### src/rtl/data_mux_pkg.sv
// Shared sizing helpers for the pipelined valid-tagged OR merge tree.
package data_mux_pkg;

  // Each tree node carries its data plus the any/multi flags.
  localparam int unsigned NODE_CTRL_W = 2;
  localparam int unsigned MAX_INPUTS  = 64;

  // Integer ceil(log_b(n)); n is bounded by MAX_INPUTS, so 32 steps is ample.
  function automatic int unsigned clog_base(input int unsigned n, input int unsigned b);
    int unsigned r;
    int unsigned v;
    r = 0;
    v = 1;
    for (int unsigned i = 0; i < 32; i++) begin
      if (v < n) begin
        v = v * b;
        r = r + 1;
      end
    end
    return r;
  endfunction

  function automatic int unsigned num_stages(input int unsigned n, input int unsigned b);
    int unsigned c;
    c = clog_base(n, b);
    return (c == 0) ? 1 : c;
  endfunction

  // Node count after s reductions (level 0 is the raw input slots).
  function automatic int unsigned nodes_at(input int unsigned n, input int unsigned b,
                                           input int unsigned s);
    int unsigned c;
    c = n;
    for (int unsigned i = 0; i < 32; i++) begin
      if (i < s) c = (c + b - 1) / b;
    end
    return c;
  endfunction

  // First node index of level s inside the flat stage-register vector (levels 1..L).
  function automatic int unsigned level_base(input int unsigned n, input int unsigned b,
                                             input int unsigned s);
    int unsigned base;
    base = 0;
    for (int unsigned t = 1; t < 32; t++) begin
      if (t < s) base = base + nodes_at(n, b, t);
    end
    return base;
  endfunction

endpackage

### src/rtl/data_mux_or_node.sv
// Combinational reduction node: ORs FAN_IN children and derives any/multi flags.
module data_mux_or_node
  import data_mux_pkg::*;
#(
  parameter int unsigned IN_WIDTH = 32,
  parameter int unsigned FAN_IN   = 4
) (
  input  logic [FAN_IN*(IN_WIDTH+NODE_CTRL_W)-1:0] i_children,
  output logic [IN_WIDTH+NODE_CTRL_W-1:0]          o_node_c
);

  localparam int unsigned NODE_W = IN_WIDTH + NODE_CTRL_W;

  typedef struct packed {
    logic [IN_WIDTH-1:0] data;
    logic                any;
    logic                multi;
  } node_t;

  node_t w_child;
  node_t w_out;
  logic  w_seen;

  // Child data is already zero when invalid, so data is a plain OR.
  always_comb begin
    w_out   = '0;
    w_seen  = 1'b0;
    w_child = '0;
    for (int unsigned c = 0; c < FAN_IN; c++) begin
      w_child     = node_t'(i_children[c*NODE_W +: NODE_W]);
      w_out.data  = w_out.data | w_child.data;
      w_out.multi = w_out.multi | w_child.multi | (w_seen & w_child.any);
      w_seen      = w_seen | w_child.any;
    end
    w_out.any = w_seen;
    o_node_c  = w_out;
  end

endmodule

### src/rtl/data_mux_pipe.sv
// Pipelined valid-tagged OR merge with stall, collision flag/counter and optional hold.
module data_mux_pipe
  import data_mux_pkg::*;
#(
  parameter int unsigned NUM_INPUTS = 16,
  parameter int unsigned IN_WIDTH   = 32,
  parameter int unsigned OUT_WIDTH  = IN_WIDTH,
  parameter int unsigned FAN_IN     = 4,
  parameter int unsigned HOLD_LAST  = 0
) (
  input  logic                               clk,
  input  logic                               reset,
  input  logic                               en,
  input  logic [NUM_INPUTS*(IN_WIDTH+1)-1:0] in_data,
  input  logic                               clr_count,
  output logic [OUT_WIDTH-1:0]               ret,
  output logic                               ret_valid,
  output logic                               collision,
  output logic [15:0]                        collision_count
);

  localparam int unsigned L           = num_stages(NUM_INPUTS, FAN_IN);
  localparam int unsigned SLOT_W      = IN_WIDTH + 1;
  localparam int unsigned NODE_W      = IN_WIDTH + NODE_CTRL_W;
  localparam int unsigned TOTAL_NODES = level_base(NUM_INPUTS, FAN_IN, L + 1);
  localparam int unsigned LAST_LSB    = level_base(NUM_INPUTS, FAN_IN, L) * NODE_W;

  typedef struct packed {
    logic [IN_WIDTH-1:0] data;
    logic                any;
    logic                multi;
  } node_t;

  logic [NUM_INPUTS*NODE_W-1:0]  w_lvl0;
  logic [TOTAL_NODES*NODE_W-1:0] w_tree;
  logic [TOTAL_NODES*NODE_W-1:0] r_tree;
  node_t                         w_last_q;
  logic                          w_next_multi;
  logic [15:0]                   r_count;

  // Level 0: zero the data of every invalid slot.
  for (genvar k = 0; k < NUM_INPUTS; k++) begin : g_mask
    logic w_vld;
    assign w_vld = in_data[k*SLOT_W + IN_WIDTH];
    assign w_lvl0[k*NODE_W +: NODE_W] =
      {in_data[k*SLOT_W +: IN_WIDTH] & {IN_WIDTH{w_vld}}, w_vld, 1'b0};
  end

  // Reduction levels; short final groups are padded with invalid zero children.
  for (genvar s = 1; s <= L; s++) begin : g_stage
    localparam int unsigned M_IN  = nodes_at(NUM_INPUTS, FAN_IN, s - 1);
    localparam int unsigned M_OUT = nodes_at(NUM_INPUTS, FAN_IN, s);
    localparam int unsigned B_IN  = level_base(NUM_INPUTS, FAN_IN, s - 1);
    localparam int unsigned B_OUT = level_base(NUM_INPUTS, FAN_IN, s);
    for (genvar j = 0; j < M_OUT; j++) begin : g_node
      logic [FAN_IN*NODE_W-1:0] w_kids;
      for (genvar c = 0; c < FAN_IN; c++) begin : g_kid
        if (j*FAN_IN + c >= M_IN) begin : g_pad
          assign w_kids[c*NODE_W +: NODE_W] = '0;
        end else if (s == 1) begin : g_in
          assign w_kids[c*NODE_W +: NODE_W] = w_lvl0[(j*FAN_IN + c)*NODE_W +: NODE_W];
        end else begin : g_reg
          assign w_kids[c*NODE_W +: NODE_W] = r_tree[(B_IN + j*FAN_IN + c)*NODE_W +: NODE_W];
        end
      end
      data_mux_or_node #(
        .IN_WIDTH (IN_WIDTH),
        .FAN_IN   (FAN_IN)
      ) u_node (
        .i_children (w_kids),
        .o_node_c   (w_tree[(B_OUT + j)*NODE_W +: NODE_W])
      );
    end
  end

  always_ff @(posedge clk) begin
    if (reset) begin
      r_tree <= '0;
    end else if (en) begin
      r_tree <= w_tree;
    end
  end

  assign w_last_q     = node_t'(r_tree[LAST_LSB +: NODE_W]);
  assign w_next_multi = w_tree[LAST_LSB];
  assign ret_valid    = w_last_q.any;
  assign collision    = w_last_q.multi;

  // Hold register loads from the value entering the last stage so it stays aligned.
  if (HOLD_LAST != 0) begin : g_hold
    logic [OUT_WIDTH-1:0] r_hold;
    always_ff @(posedge clk) begin
      if (reset) begin
        r_hold <= '0;
      end else if (en && w_tree[LAST_LSB + 1]) begin
        r_hold <= OUT_WIDTH'(w_tree[LAST_LSB + NODE_CTRL_W +: IN_WIDTH]);
      end
    end
    assign ret = r_hold;
  end else begin : g_pass
    assign ret = OUT_WIDTH'(w_last_q.data);
  end

  // Saturating collision counter; clear beats a same-cycle increment.
  always_ff @(posedge clk) begin
    if (reset) begin
      r_count <= '0;
    end else if (clr_count) begin
      r_count <= '0;
    end else if (en && w_next_multi && (r_count != 16'hFFFF)) begin
      r_count <= r_count + 16'd1;
    end
  end

  assign collision_count = r_count;

endmodule

### config.mk
export PLATFORM = asap7
export DESIGN_NAME = data_mux_pipe
export DESIGN_NICKNAME = d
export VERILOG_FILES = /design/src/rtl/data_mux_pkg.sv /design/src/rtl/data_mux_or_node.sv /design/src/rtl/data_mux_pipe.sv
export SDC_FILE = /design/constraint.sdc
export NUM_CORES = 1
export LEC_CHECK = 0
export ABC_AREA = 1
export BUFFER_PORTS_ARGS = -buffer_cell BUFx2_ASAP7_75t_R
export CAP_MARGIN = 20
export CORE_MARGIN = 3
export CORE_UTILIZATION = 25
export CORNER = TC
export DETAILED_ROUTE_END_ITERATION = 8
export GPL_TIMING_DRIVEN = 0
export PLACE_DENSITY = 0.58
export SYNTH_ARGS = -nofsm -noshare
export SYNTH_HDL_FRONTEND = slang
export SYNTH_SLANG_ARGS = --single-unit
export TNS_END_PERCENT = 20
### constraint.sdc
# times in ps, capacitances in fF
create_clock -name clk -period 310 [get_ports clk]
set_input_delay 15.5 -clock clk [delete_from_list [all_inputs] [get_ports clk]]
set_output_delay 15.5 -clock clk [all_outputs]
set_load 10 [all_outputs]
# Word level (Yosys, flattened, before mapping)
# Cells that the tools add are included.
[word_totals] regBits=186 latchBits=0 ramBits=0 mem_bits_ro=0 input_bits=532 out_inout_bits=50 word_cells=82 n_memories=0
[classes] n_addsub=1 mul=0 div_mod_pow=0 n_lt_le_gt_ge=0 eq_ne=1 shifts=0 mux=0 bitwise_logic=75 n_reduce_logical=3
[op_table] cell="$and A32 B32 Y32" count=16
[op_table] cell="$or A32 B32 Y32" count=15
[op_table] cell="$or A1 B1 Y1" count=29
[op_table] cell="$add A16 B1 Y16 const B" count=1
[op_table] cell="$ne A16 B16 Y1 const B" count=1
[op_table] cell="$and A1 B1 Y1" count=15
[op_table] cell="$logic_and A1 B1 Y1" count=2
[op_table] cell="$reduce_or A2 Y1" count=1

# Longest topological paths before layout
# Gate-level depths: netlist of run 1.
[depth] ltp_word=8 depth_mapped=9 ltp_nobuf=9

# Cells and area by module
# A second synthesis of run 1 with hierarchy kept.
[unflattened] cells_unflattened=1694 hier_area_um2=185.458
[modules_own_cells] mod="data_mux_pipe" instances=1 cells_each=1469 area_per_inst_um2=163.004
[modules_own_cells] mod="data_mux_or_node" instances=5 cells_each=45 area_per_inst_um2=4.491

# Worst setup path before layout of run 1
# No wires, ideal clock.
[synth_path] path_type="reg2reg" startpoint="register r_count[9], in the netlist collision_count[9]" endpoint="register r_count[2], in the netlist collision_count[2]" t_arrival_ps=273.6 t_required_ps=289.8 path_slack_ps=16.2 path_stages_with_launch=10 n_path_buf=1 period_less_slack_ps=293.8 cell_sequence="DFFHQNx1 INVx1 NAND2x1 INVx1 NAND2x2 NOR2x2 AOI21x1 BUFx6f AOI21x1 NOR2x2"
[synth_via] elab_chain_len=2
[synth_lines] element="from (decl)" line="data_mux_pipe.sv:39" text="logic [15:0] r_count;"
[synth_lines] element="from (signal assigned)" line="data_mux_pipe.sv:111" text="r_count <= r_count + 16'd1;"
[synth_lines] element="$ne A16 B16 Y1" line="data_mux_pipe.sv:110" text="end else if (en && w_next_multi && (r_count != 16'hFFFF)) begin"
[synth_lines] element="$logic_and A1 B1 Y1" line="data_mux_pipe.sv:110"
# No other way between the ends.
# A chain may end at the register's enable or synchronous reset.

# Final worst setup path of run 1
[layout_path] startpoint="register r_count[6], in the netlist collision_count[6]" endpoint="register r_count[13], in the netlist collision_count[13]"
[layout_via] elab_chain_len=2
[layout_lines] element="parallel branches: the longest is 2 deep, another holds $add A16 B1 Y16"
# Parallel ways; which one is timed is not known.

==> impl_results.html, run 1 <==
<table>
<tr><th>Metric</th><th>Value</th></tr>
<tr><th colspan="2">Outcome</th></tr>
<tr><td>Outcome</td><td>complete, no violations</td></tr>
<tr><th colspan="2">Synth</th></tr>
<tr><td>Top cells by area, synth</td><td>DFFHQNx1_ASAP7_75t_R 35%, OA21x2_ASAP7_75t_R 18%, AO221x1_ASAP7_75t_R 13%</td></tr>
<tr><td>Fraction of synthesized cell area taken by the top area cell type</td><td>0.354</td></tr>
<tr><td>Most common flop cell mapped by yosys</td><td>DFFHQNx1_ASAP7_75t_R</td></tr>
<tr><td>Summed instance area of the synthesized netlist</td><td>153 sq um</td></tr>
<tr><td>Mean post-synth cell area</td><td>0.129 sq um</td></tr>
<tr><td>Number of warnings printed during yosys synthesis</td><td>1</td></tr>
<tr><td>Synthesized netlist cell count</td><td>1,186</td></tr>
<tr><td>Number of nets produced by synthesis</td><td>1,718</td></tr>
<tr><td>Count leader, synth</td><td>OA21x2_ASAP7_75t_R</td></tr>
<tr><td>Synthesis-stage register bit count</td><td>186</td></tr>
<tr><td>Number of distinct library cells after synthesis</td><td>25</td></tr>
<tr><td>Sequential-to-total area share from yosys stat</td><td>0.354</td></tr>
<tr><td>Post-synth top cells</td><td>267 x OA21x2_ASAP7_75t_R, 189 x INVx1_ASAP7_75t_R, 186 x DFFHQNx1_ASAP7_75t_R</td></tr>
<tr><td>Cell type with the largest total area after synthesis</td><td>DFFHQNx1_ASAP7_75t_R</td></tr>
<tr><td>Share of flip-flops with an asynchronous set or reset</td><td>0</td></tr>
<tr><th colspan="2">Clock tree</th></tr>
<tr><td>Maximum level of the CTS H-tree</td><td>4</td></tr>
<tr><td>Clock tree from TritonCTS</td><td>built</td></tr>
<tr><td>Clock-pin transition on the worst setup and hold timing paths</td><td>15 ps</td></tr>
<tr><td>Clock root buffer</td><td>BUFx8_ASAP7_75t_R</td></tr>
<tr><td>Number of cells upsized or downsized after cts</td><td>0</td></tr>
<tr><td>Total CTS buffers</td><td>17</td></tr>
<tr><td>Worst skew pair latency</td><td>84 ps</td></tr>
<tr><td>Buffer depth of the longest clock path</td><td>2</td></tr>
<tr><td>Clock Sinks</td><td>186</td></tr>
<tr><th colspan="2">Layout</th></tr>
<tr><td>Diode count</td><td>0</td></tr>
<tr><td>Area taken by multi-input logic gates</td><td>82.8 sq um</td></tr>
<tr><td>Fill cells</td><td>3,051</td></tr>
<tr><td>Share of cells above drive strength 1</td><td>0.667</td></tr>
<tr><td>Layout-stage area growth over the synthesis result</td><td>59.0%</td></tr>
<tr><td>Register Area</td><td>54.2 sq um</td></tr>
<tr><td>Final instance area</td><td>244 sq um</td></tr>
<tr><td>Count of nets after finishing</td><td>2,791</td></tr>
<tr><th colspan="2">Drt</th></tr>
<tr><td>Detailed router's first-iteration violation count</td><td>469</td></tr>
<tr><td>Number of optimization iterations in the first detailed-route pass</td><td>4</td></tr>
<tr><td>Total wirelength of the detailed-routed design</td><td>8300 microns</td></tr>
<tr><td>Post-route DRC violation count</td><td>0</td></tr>
<tr><td>Number of vias in the routed layout</td><td>17,900</td></tr>
<tr><td>Drt via density</td><td>7.29</td></tr>
<tr><td>Remaining antenna violation count</td><td>0</td></tr>
<tr><td>WL/cell</td><td>3.39 microns</td></tr>
<tr><th colspan="2">Run</th></tr>
<tr><td>Max-Cap Viols</td><td>0</td></tr>
<tr><th colspan="2">Hold path</th></tr>
<tr><td>Worst hold path type</td><td>input pin to register</td></tr>
<tr><th colspan="2">STA</th></tr>
<tr><td>Fin Clk Skew</td><td>7.61 ps</td></tr>
<tr><td>Unrepaired setup endpoints after global routing</td><td>false</td></tr>
<tr><td>Transition time of the tightest slew-check pin</td><td>85.4 ps</td></tr>
<tr><td>Worst slew margin relative to its limit</td><td>0.733</td></tr>
<tr><td>Min cycle time layout</td><td>293 ps</td></tr>
<tr><td>Final number of hold-violating endpoints</td><td>0</td></tr>
<tr><td>Worst-case hold slack</td><td>1.34 ps</td></tr>
<tr><td>Post-Route Setup TNS</td><td>0 ps</td></tr>
<tr><td>Pins Over Slew Limit</td><td>0</td></tr>
<tr><td>Final period util</td><td>0.945</td></tr>
<tr><td>Maximum clock frequency</td><td>3420 MHz</td></tr>
<tr><td>Number of failing setup endpoints in the final timing report</td><td>0</td></tr>
<tr><th colspan="2">Placed design</th></tr>
<tr><td>Post-placement cell area</td><td>201 sq um</td></tr>
<tr><td>Count of input and output buffers</td><td>580</td></tr>
<tr><td>HPWL reported at the end of detailed placement</td><td>6850 microns</td></tr>
<tr><td>Last weighted congestion value of the routability-driven placer</td><td>0.627</td></tr>
<tr><th colspan="2">Global route</th></tr>
<tr><td>Vias in the first global route</td><td>16,100</td></tr>
<tr><td>Largest net degree at the start of global routing</td><td>19</td></tr>
<tr><td>Aggregate global-route resource usage</td><td>0.0994</td></tr>
<tr><td>Overflow after GRT</td><td>0</td></tr>
<tr><td>First-pass GRT wire length</td><td>10,900 microns</td></tr>
<tr><th colspan="2">Setup path</th></tr>
<tr><td>Critical path endpoint category</td><td>register</td></tr>
<tr><td>Critical path data arrival time</td><td>357 ps</td></tr>
<tr><td>Type of the setup path with the least slack</td><td>register to register</td></tr>
<tr><td>Crit-path cells</td><td>NOR2x1 -&gt; NAND2x1 -&gt; NOR2x2 -&gt; NAND2x2 -&gt; NOR2x2 -&gt; AOI21x1 -&gt; BUFx6f -&gt; OAI21x1 -&gt; AOI21x1</td></tr>
<tr><td>Critical-path top delay cell</td><td>DFFHQNx1_ASAP7_75t_R</td></tr>
<tr><td>Launching element type of the critical path</td><td>register</td></tr>
<tr><td>Crit-path max FO</td><td>10</td></tr>
<tr><td>Count of buffering cells on the critical path with inverters included</td><td>1</td></tr>
<tr><td>Crit path required time</td><td>375 ps</td></tr>
<tr><td>Largest stage delay, worst path</td><td>63 ps</td></tr>
<tr><td>Kind of cell adding the most delay to the critical path</td><td>simple AND/OR/NAND/NOR gates</td></tr>
<tr><th colspan="2">Power</th></tr>
<tr><td>Total power density per cell area</td><td>9050 mW/mm^2</td></tr>
<tr><td>P_leak</td><td>0.200 uW</td></tr>
<tr><td>Largest vdd supply drop</td><td>0.00517 V</td></tr>
<tr><th colspan="2">Die</th></tr>
<tr><td>Die X-Extent</td><td>30.8 microns</td></tr>
<tr><td>I/O pin total</td><td>582</td></tr>
<tr><td>CORE AREA</td><td>601 sq um</td></tr>
<tr><td>Die outline area</td><td>946 sq um</td></tr>
<tr><td>Initial core utilization</td><td>0.255</td></tr>
<tr><td>Site Rows</td><td>90</td></tr>
<tr><td>Vertical die dimension</td><td>30.8 microns</td></tr>
</table>
what timing repair did:
item / 4_1_cts / 5_1_grt
setup buffers: 1 / 1
hold endpoints to repair: 136 / 30
endpoints found under the setup margin: 1 / 1
cloned: 0 / 0
hold buffers: 396 / 76
worst paths after layout:
path	startpoint	to	slack, ps	depth (start not counted)
min reg2reg	collision_count[15]$_SDFFE_PP0P_	collision_count[15]$_SDFFE_PP0P_	61	1
min	in_data[70]	r_tree[6]$_SDFFE_PP0P_	1	4
max	collision_count[6]$_SDFFE_PP0P_	collision_count[13]$_SDFFE_PP0P_	17	9
max reg2reg	collision_count[6]$_SDFFE_PP0P_	collision_count[13]$_SDFFE_PP0P_	17	9
report_power, final:
| group | internal, uW | total (uW) | switching, uW |
|---|---|---|---|
| Sequential | 770 | 787 | 16.4 |
| Clock | 416 | 761 | 344 |
| Combinational | 366 | 658 | 292 |
routing by layer:
metal | up-vias | track usage | routed length (microns)
M1 | 6552 | - | -
M2 | 9368 | 0.189 | 2660
M3 | 1536 | 0.176 | 3380
M4 | 379 | 0.0743 | 1460
M5 | 18 | 0.0545 | 792
M6 | 16 | 0 | 0
M7 | - | 0 | 1
worst min-delay path: stages:
cell	delay, ps
BUFx2_ASAP7_75t_R	15
AO221x1_ASAP7_75t_R	26
BUFx2_ASAP7_75t_R	19
OA21x2_ASAP7_75t_R	22
stage by stage:
stage | worst slack [ps] | util | instances | power (uW)
2_1_floorplan | 16.2 | - | 1186 | 1130
3_3_place_gp | 11.3 | 0.334 | 1946 | 1330
3_5_place_dp | 6.88 | 0.334 | 1946 | 1330
4_1_cts | 9.07 | 0.396 | 2374 | 2190
5_1_grt | 2.48 | 0.406 | 2451 | 2260
6_report | 17.2 | 0.406 | 2451 | 2210
flip-flops by register name (all words and copies together), names as in the netlist:
| name | cells |
|---|---|
| collision_count | 16 |
| r_tree | 170 |
area by class of cell:
cell class | instances | share of cell area
multi-input cells | 703 | 0.340
plain buffers | 106 | 0.0320
well taps | 180 | 0.0215
repair buffers | 1054 | 0.315
flip-flops and latches | 186 | 0.223
clock buffers | 20 | 0.0234
inverters | 191 | 0.0345
clock inverters | 11 | 0.0109
cell families (layout without fill, tap and decap cells):
kind of cell / Yosys count / after routing / synth area share
xor+xnor: 8 / 8 / 0.00837
flops: 186 / 186 / 0.354
compound gates: 593 / 593 / 0.463
buf+inv: 297 / 1382 / 0.106
simple gates: 102 / 102 / 0.0686
layout by cell type (no fill, tap or decap), drive strengths merged:
cell     count
DFFHQN     186
CKINVDC      6
NOR2        25
INV        196
AOI21       20
AO21         3
BUF       1180
AOI211       2
XOR2         8
AO22       128
AND2         2
AO221      132
OR5         33
NAND2       30
OAI21        4
AND3         1
NOR3         2
OR3          8
NAND3        1
OA211       37
OA21       267
Power figures use the tool's default switching activity.
==> run 2, diff against run 1 <==
Settings changed: CTS_BUF_LIST set to BUFx8_ASAP7_75t_R.
==> impl_results.html, run 2 (synthesized netlist as in run 1, its figures left out) <==
<table>
<tr><th>Metric</th><th>Value</th></tr>
<tr><th colspan="2">Outcome</th></tr>
<tr><td>Outcome</td><td>complete, no violations</td></tr>
<tr><th colspan="2">STA</th></tr>
<tr><td>Pins Over Slew Limit</td><td>0</td></tr>
<tr><td>Number of failing setup endpoints in the final timing report</td><td>0</td></tr>
<tr><td>Worst slew margin relative to its limit</td><td>0.727</td></tr>
<tr><td>Post-Route Setup TNS</td><td>0 ps</td></tr>
<tr><td>Transition time of the tightest slew-check pin</td><td>87.3 ps</td></tr>
<tr><td>Fin Clk Skew</td><td>6.60 ps</td></tr>
<tr><td>Final number of hold-violating endpoints</td><td>0</td></tr>
<tr><td>Min cycle time layout</td><td>295 ps</td></tr>
<tr><td>Maximum clock frequency</td><td>3390 MHz</td></tr>
<tr><td>Setup slack after layout</td><td>14.8 ps</td></tr>
<tr><td>Final period util</td><td>0.952</td></tr>
<tr><th colspan="2">Layout</th></tr>
<tr><td>Count of nets after finishing</td><td>2,571</td></tr>
<tr><td>Flip-flop count of the largest register, all copies and words added</td><td>170</td></tr>
<tr><td>Layout-stage area growth over the synthesis result</td><td>47.0%</td></tr>
<tr><td>Post-Layout Cell Count</td><td>2,231</td></tr>
<tr><td>Most frequent standard cell in the layout excluding fill and tap cells</td><td>BUFx2_ASAP7_75t_R</td></tr>
<tr><td>Fill cells</td><td>2,979</td></tr>
<tr><td>Diode count</td><td>0</td></tr>
<tr><td>Largest register by flop count</td><td>r_tree</td></tr>
<tr><td>Leading cell types in the layout, fill and taps excluded</td><td>936 x BUFx2_ASAP7_75t_R, 267 x OA21x2_ASAP7_75t_R, 190 x INVx1_ASAP7_75t_R</td></tr>
<tr><td>Final instance area</td><td>225 sq um</td></tr>
<tr><td>Register Area</td><td>54.3 sq um</td></tr>
<tr><td>Area taken by multi-input logic gates</td><td>82.8 sq um</td></tr>
<tr><td>Share of cells above drive strength 1</td><td>0.631</td></tr>
<tr><td>Util after Layout</td><td>0.375</td></tr>
<tr><th colspan="2">Global route</th></tr>
<tr><td>Overflow after GRT</td><td>0</td></tr>
<tr><td>Vias in the first global route</td><td>15,500</td></tr>
<tr><td>Aggregate global-route resource usage</td><td>0.0979</td></tr>
<tr><td>Largest net degree at the start of global routing</td><td>19</td></tr>
<tr><td>First-pass GRT wire length</td><td>10,700 microns</td></tr>
<tr><th colspan="2">Die</th></tr>
<tr><td>Die outline area</td><td>946 sq um</td></tr>
<tr><td>Site Rows</td><td>90</td></tr>
<tr><td>Initial core utilization</td><td>0.255</td></tr>
<tr><td>Die X-Extent</td><td>30.8 microns</td></tr>
<tr><td>CORE AREA</td><td>601 sq um</td></tr>
<tr><td>Vertical die dimension</td><td>30.8 microns</td></tr>
<tr><td>I/O pin total</td><td>582</td></tr>
<tr><th colspan="2">Drt</th></tr>
<tr><td>Detailed router's first-iteration violation count</td><td>440</td></tr>
<tr><td>WL/cell</td><td>3.64 microns</td></tr>
<tr><td>Routed length on M4</td><td>1400 microns</td></tr>
<tr><td>Length of routed wiring on M2</td><td>2680 microns</td></tr>
<tr><td>Post-route DRC violation count</td><td>0</td></tr>
<tr><td>M3 routed wirelength</td><td>3210 microns</td></tr>
<tr><td>Number of optimization iterations in the first detailed-route pass</td><td>4</td></tr>
<tr><td>Drt via density</td><td>7.53</td></tr>
<tr><td>Remaining antenna violation count</td><td>0</td></tr>
<tr><td>Number of vias in the routed layout</td><td>16,800</td></tr>
<tr><td>Total wirelength of the detailed-routed design</td><td>8120 microns</td></tr>
<tr><th colspan="2">Placed design</th></tr>
<tr><td>Count of input and output buffers</td><td>580</td></tr>
<tr><td>Setup slack after placement</td><td>6.88 ps</td></tr>
<tr><td>Post-placement cell area</td><td>201 sq um</td></tr>
<tr><td>Inst Count DP</td><td>1,946</td></tr>
<tr><td>Last weighted congestion value of the routability-driven placer</td><td>0.627</td></tr>
<tr><td>HPWL reported at the end of detailed placement</td><td>6850 microns</td></tr>
<tr><th colspan="2">Setup path</th></tr>
<tr><td>Crit-path max FO</td><td>10</td></tr>
<tr><td>Crit path required time</td><td>362 ps</td></tr>
<tr><td>Launching element type of the critical path</td><td>register</td></tr>
<tr><td>Critical path endpoint category</td><td>register</td></tr>
<tr><td>Type of the setup path with the least slack</td><td>register to register</td></tr>
<tr><td>Critical path data arrival time</td><td>347 ps</td></tr>
<tr><th colspan="2">Clock tree</th></tr>
<tr><td>Maximum level of the CTS H-tree</td><td>4</td></tr>
<tr><td>Clock Sinks</td><td>186</td></tr>
<tr><td>Clock-pin transition on the worst setup and hold timing paths</td><td>20 ps</td></tr>
<tr><td>Clock tree from TritonCTS</td><td>built</td></tr>
<tr><td>Worst skew pair latency</td><td>71 ps</td></tr>
<tr><td>Buffer depth of the longest clock path</td><td>2</td></tr>
<tr><td>Clock root buffer</td><td>BUFx8_ASAP7_75t_R</td></tr>
<tr><td>Total CTS buffers</td><td>17</td></tr>
<tr><th colspan="2">Power</th></tr>
<tr><td>Net switching fraction of the power</td><td>0.312</td></tr>
<tr><td>Internal power of the cells</td><td>1310 uW</td></tr>
<tr><td>Largest vdd supply drop</td><td>0.00421 V</td></tr>
<tr><td>Sequential cell fraction of total power</td><td>0.409</td></tr>
<tr><td>Clk network pwr share</td><td>0.277</td></tr>
<tr><td>Power dissipated by switching net loads</td><td>595 uW</td></tr>
<tr><td>Share of power burned in combinational logic</td><td>0.314</td></tr>
<tr><td>P_leak</td><td>0.179 uW</td></tr>
<tr><td>Total power density per cell area</td><td>8470 mW/mm^2</td></tr>
<tr><th colspan="2">Hold path</th></tr>
<tr><td>Worst hold path type</td><td>input pin to register</td></tr>
<tr><th colspan="2">Run</th></tr>
<tr><td>Max-Cap Viols</td><td>0</td></tr>
</table>
run 2: changes by cell type in the layout (fill, tap and decap cells not counted), sizes merged:
cell	change
INV	+2
BUF	-222
run 2: power by group through the flow:
stage,logic (uW),registers (uW),clock network (uW)
after floorplan,327,806,0
after global placement,524,807,0
after detailed placement,527,807,0
after CTS,597,781,535
after global routing,622,783,555
final,599,781,529
run 2: worst max-delay path, stage by stage (launching register included):
cell	delay, ps
DFFHQNx2_ASAP7_75t_R	70
NOR2x2_ASAP7_75t_R	24
NAND2x2_ASAP7_75t_R	26
NOR2x2_ASAP7_75t_R	26
NAND2x2_ASAP7_75t_R	20
NOR2x2_ASAP7_75t_R	14
AOI21x1_ASAP7_75t_R	30
BUFx6f_ASAP7_75t_R	35
OAI21x1_ASAP7_75t_R	15
AOI21x1_ASAP7_75t_R	13
run 2: routing by layer:
metal,share of wire,track usage
M2,0.33,0.187
M3,0.40,0.170
M4,0.17,0.0741
M5,0.10,0.0565
M6,0,0
M7,0.00012,0
run 2: area by class of cell:
type,instances,share of cell area
clock inverter,13,0.0122
clock buffer,18,0.0140
buffer,106,0.0346
tap,180,0.0233
sequential,186,0.241
multi-input combinational,703,0.368
timing repair buffer,834,0.270
inverter,191,0.0373
run 2: stage by stage:
step / hold slack (ps) / power [uW]
2_1_floorplan: 32.7 / 1130
3_3_place_gp: 54.2 / 1330
3_5_place_dp: 53.4 / 1330
4_1_cts: 0.0608 / 1910
5_1_grt: 0.361 / 1960
6_report: 3.04 / 1910
run 2: worst paths after layout:
kind	from	endpoint	slack (ps)	cells past startpoint
worst max register to register	collision_count[0]$_SDFFE_PP0P_	collision_count[13]$_SDFFE_PP0P_	15	9
worst min register to register	collision_count[15]$_SDFFE_PP0P_	collision_count[15]$_SDFFE_PP0P_	61	1
worst min-delay path	in_data[96]	r_tree[32]$_SDFFE_PP0P_	3	3
worst max-delay path	collision_count[0]$_SDFFE_PP0P_	collision_count[13]$_SDFFE_PP0P_	15	9
run 2: timing repair:
| item | CTS | global route |
|---|---|---|
| setup buffers | 0 | 3 |
| resized for setup | 0 | 1 |
| endpoints found under the hold margin | 133 | 6 |
| endpoints found under the setup margin | 0 | 10 |
| hold buffers | 245 | 6 |
==> run 3, diff against run 2 <==
Settings changed: PLACE_DENSITY 0.58 to not set, PLACE_DENSITY_LB_ADDON set to 0.1.
==> impl_results.html, run 3 (synthesized netlist as in run 1, its figures left out) <==
<table>
<tr><th>Metric</th><th>Value</th></tr>
<tr><th colspan="2">Power</th></tr>
<tr><td>Design Power</td><td>1890 uW</td></tr>
<tr><td>Largest vdd supply drop</td><td>0.00352 V</td></tr>
<tr><td>P_leak</td><td>0.180 uW</td></tr>
<tr><td>Total power density per cell area</td><td>8390 mW/mm^2</td></tr>
<tr><th colspan="2">Layout</th></tr>
<tr><td>Share of cells above drive strength 1</td><td>0.634</td></tr>
<tr><td>Fill cells</td><td>3,146</td></tr>
<tr><td>Count of nets after finishing</td><td>2,592</td></tr>
<tr><td>Flip-flop count of the largest register, all copies and words added</td><td>170</td></tr>
<tr><td>Post-Layout Cell Count</td><td>2,253</td></tr>
<tr><td>Most frequent standard cell in the layout excluding fill and tap cells</td><td>BUFx2_ASAP7_75t_R</td></tr>
<tr><td>Layout-stage area growth over the synthesis result</td><td>47.0%</td></tr>
<tr><td>Largest register by flop count</td><td>r_tree</td></tr>
<tr><td>Diode count</td><td>0</td></tr>
<tr><td>Leading cell types in the layout, fill and taps excluded</td><td>958 x BUFx2_ASAP7_75t_R, 267 x OA21x2_ASAP7_75t_R, 190 x INVx1_ASAP7_75t_R</td></tr>
<tr><th colspan="2">Die</th></tr>
<tr><td>CORE AREA</td><td>601 sq um</td></tr>
<tr><td>Die X-Extent</td><td>30.8 microns</td></tr>
<tr><td>I/O pin total</td><td>582</td></tr>
<tr><td>Initial core utilization</td><td>0.255</td></tr>
<tr><td>Die outline area</td><td>946 sq um</td></tr>
<tr><td>Vertical die dimension</td><td>30.8 microns</td></tr>
<tr><td>Site Rows</td><td>90</td></tr>
<tr><th colspan="2">Clock tree</th></tr>
<tr><td>Buffer depth of the longest clock path</td><td>2</td></tr>
<tr><td>Worst skew pair latency</td><td>74 ps</td></tr>
<tr><td>Clock root buffer</td><td>BUFx8_ASAP7_75t_R</td></tr>
<tr><td>Maximum level of the CTS H-tree</td><td>4</td></tr>
<tr><td>Clock Sinks</td><td>186</td></tr>
<tr><td>Clock tree from TritonCTS</td><td>built</td></tr>
<tr><td>Total CTS buffers</td><td>17</td></tr>
<tr><td>Clock-pin transition on the worst setup and hold timing paths</td><td>21 ps</td></tr>
<tr><th colspan="2">STA</th></tr>
<tr><td>Post-Route Setup TNS</td><td>0 ps</td></tr>
<tr><td>Maximum clock frequency</td><td>3410 MHz</td></tr>
<tr><td>Min cycle time layout</td><td>293 ps</td></tr>
<tr><td>Final period util</td><td>0.945</td></tr>
<tr><td>Worst slew margin relative to its limit</td><td>0.750</td></tr>
<tr><td>Pins Over Slew Limit</td><td>0</td></tr>
<tr><td>Fin Clk Skew</td><td>6.60 ps</td></tr>
<tr><td>Setup slack after layout</td><td>17.0 ps</td></tr>
<tr><td>Unrepaired setup endpoints after global routing</td><td>false</td></tr>
<tr><td>Number of failing setup endpoints in the final timing report</td><td>0</td></tr>
<tr><td>Transition time of the tightest slew-check pin</td><td>80.1 ps</td></tr>
<tr><td>Final number of hold-violating endpoints</td><td>0</td></tr>
<tr><th colspan="2">Hold path</th></tr>
<tr><td>Worst hold path type</td><td>input pin to register</td></tr>
<tr><td>Hold path start</td><td>in_data[359]</td></tr>
<tr><td>Endpoint with the worst hold slack</td><td>r_tree[99]$_SDFFE_PP0P_</td></tr>
<tr><td>Hold Path Stages</td><td>3</td></tr>
<tr><th colspan="2">Placed design</th></tr>
<tr><td>Last weighted congestion value of the routability-driven placer</td><td>0.589</td></tr>
<tr><td>Setup slack after placement</td><td>10.2 ps</td></tr>
<tr><td>HPWL reported at the end of detailed placement</td><td>6890 microns</td></tr>
<tr><td>Count of input and output buffers</td><td>580</td></tr>
<tr><td>Inst Count DP</td><td>1,946</td></tr>
<tr><th colspan="2">Setup path</th></tr>
<tr><td>Crit path required time</td><td>366 ps</td></tr>
<tr><td>Critical path data arrival time</td><td>349 ps</td></tr>
<tr><td>Crit-path cells</td><td>NOR2x2 -&gt; NAND2x2 -&gt; NOR2x2 -&gt; NAND2x2 -&gt; NOR2x2 -&gt; AOI21x1 -&gt; BUFx6f -&gt; OAI21x1 -&gt; AOI21x1</td></tr>
<tr><td>Critical-path top delay cell</td><td>DFFHQNx1_ASAP7_75t_R</td></tr>
<tr><td>Register-to-register setup slack</td><td>17 ps</td></tr>
<tr><td>Count of buffering cells on the critical path with inverters included</td><td>1</td></tr>
<tr><td>Type of the setup path with the least slack</td><td>register to register</td></tr>
<tr><td>Kind of cell adding the most delay to the critical path</td><td>simple AND/OR/NAND/NOR gates</td></tr>
<tr><td>Critical R2R Capture</td><td>collision_count[13]$_SDFFE_PP0P_</td></tr>
<tr><td>Start point of the critical path</td><td>collision_count[0]$_SDFFE_PP0P_</td></tr>
<tr><td>Number of cells on the worst reg-to-reg path</td><td>9</td></tr>
<tr><td>Crit-path max FO</td><td>10</td></tr>
<tr><td>Critical path endpoint category</td><td>register</td></tr>
<tr><td>Largest stage delay, worst path</td><td>70 ps</td></tr>
<tr><td>Most frequent cell on the critical path</td><td>NOR2x2_ASAP7_75t_R</td></tr>
<tr><td>Launching element type of the critical path</td><td>register</td></tr>
<tr><td>Crit Reg-Reg Startpoint</td><td>collision_count[0]$_SDFFE_PP0P_</td></tr>
<tr><th colspan="2">Drt</th></tr>
<tr><td>Drt via density</td><td>7.30</td></tr>
<tr><td>Number of vias in the routed layout</td><td>16,400</td></tr>
<tr><td>Detailed router's first-iteration violation count</td><td>445</td></tr>
<tr><td>WL/cell</td><td>3.68 microns</td></tr>
<tr><td>Number of optimization iterations in the first detailed-route pass</td><td>4</td></tr>
<tr><td>Post-route DRC violation count</td><td>0</td></tr>
<tr><td>Remaining antenna violation count</td><td>0</td></tr>
<tr><td>Total wirelength of the detailed-routed design</td><td>8290 microns</td></tr>
<tr><th colspan="2">Global route</th></tr>
<tr><td>Aggregate global-route resource usage</td><td>0.101</td></tr>
<tr><td>Largest net degree at the start of global routing</td><td>17</td></tr>
<tr><td>Vias in the first global route</td><td>15,500</td></tr>
<tr><td>Overflow after GRT</td><td>0</td></tr>
<tr><td>First-pass GRT wire length</td><td>10,900 microns</td></tr>
<tr><th colspan="2">Outcome</th></tr>
<tr><td>Outcome</td><td>complete, no violations</td></tr>
<tr><th colspan="2">Run</th></tr>
<tr><td>Max-Cap Viols</td><td>0</td></tr>
</table>
-- run 3: repair_timing --
| action | in CTS | in global routing |
|---|---|---|
| endpoints found under the hold margin | 135 | 3 |
| resized for setup | 0 | 0 |
| setup buffers | 0 | 2 |
| hold buffers | 270 | 3 |
| setup endpoints to repair | 0 | 3 |
-- run 3: worst max path at each step --
stage	to	slack, ps	cells after the start
6_report	collision_count[13]$_SDFFE_PP0P_	17	9
4_1_cts	collision_count[13]$_SDFFE_PP0P_	10	9
2_1_floorplan	collision_count[2]$_SDFFE_PP0P_	16	9
3_5_place_dp	collision_count[13]$_SDFFE_PP0P_	10	9
5_1_grt	collision_count[13]$_SDFFE_PP0P_	4	9
3_3_place_gp	collision_count[13]$_SDFFE_PP0P_	11	9
-- run 3: report_power, final --
group / internal (uW) / switching, uW / leakage, uW
Sequential: 765 / 16.4 / 0.0423
Clock: 218 / 288 / 0.00570
Combinational: 326 / 276 / 0.132
-- run 3: area by class of cell --
type | count | area, sq um | share of cell area
multi-input combinational | 703 | 82.8 | 0.368
timing repair buffer | 855 | 62.4 | 0.277
sequential | 186 | 54.2 | 0.241
inverter | 191 | 8.40 | 0.0373
buffer | 106 | 7.80 | 0.0346
tap | 180 | 5.25 | 0.0233
clock buffer | 18 | 3.15 | 0.0140
clock inverter | 14 | 1.21 | 0.00537
-- run 3: worst reg2reg max path: stages, from the launching register on --
cell,delay (ps)
DFFHQNx1_ASAP7_75t_R,70
NOR2x2_ASAP7_75t_R,26
NAND2x2_ASAP7_75t_R,27
NOR2x2_ASAP7_75t_R,27
NAND2x2_ASAP7_75t_R,21
NOR2x2_ASAP7_75t_R,14
AOI21x1_ASAP7_75t_R,29
BUFx6f_ASAP7_75t_R,35
OAI21x1_ASAP7_75t_R,16
AOI21x1_ASAP7_75t_R,13
-- run 3: stage by stage --
stage                     hold WS, ps  utilization  cell area (sq um)
after CTS                      0.0761        0.374                225
after detailed placement         56.6        0.334                201
after global placement           55.5        0.334                201
after floorplan                  32.7            -                153
final                           0.111        0.375                225
after global routing            0.376        0.375                225
-- run 3: routing by layer --
layer  GRT usage  wire length [microns]  up-vias
M6             0                      0        4
M5        0.0632                    894        8
M3         0.168                   3200     1238
M4        0.0783                   1340      359
M1             -                      -     6155
M2         0.193                   2850     8678
M7             0                      0        -
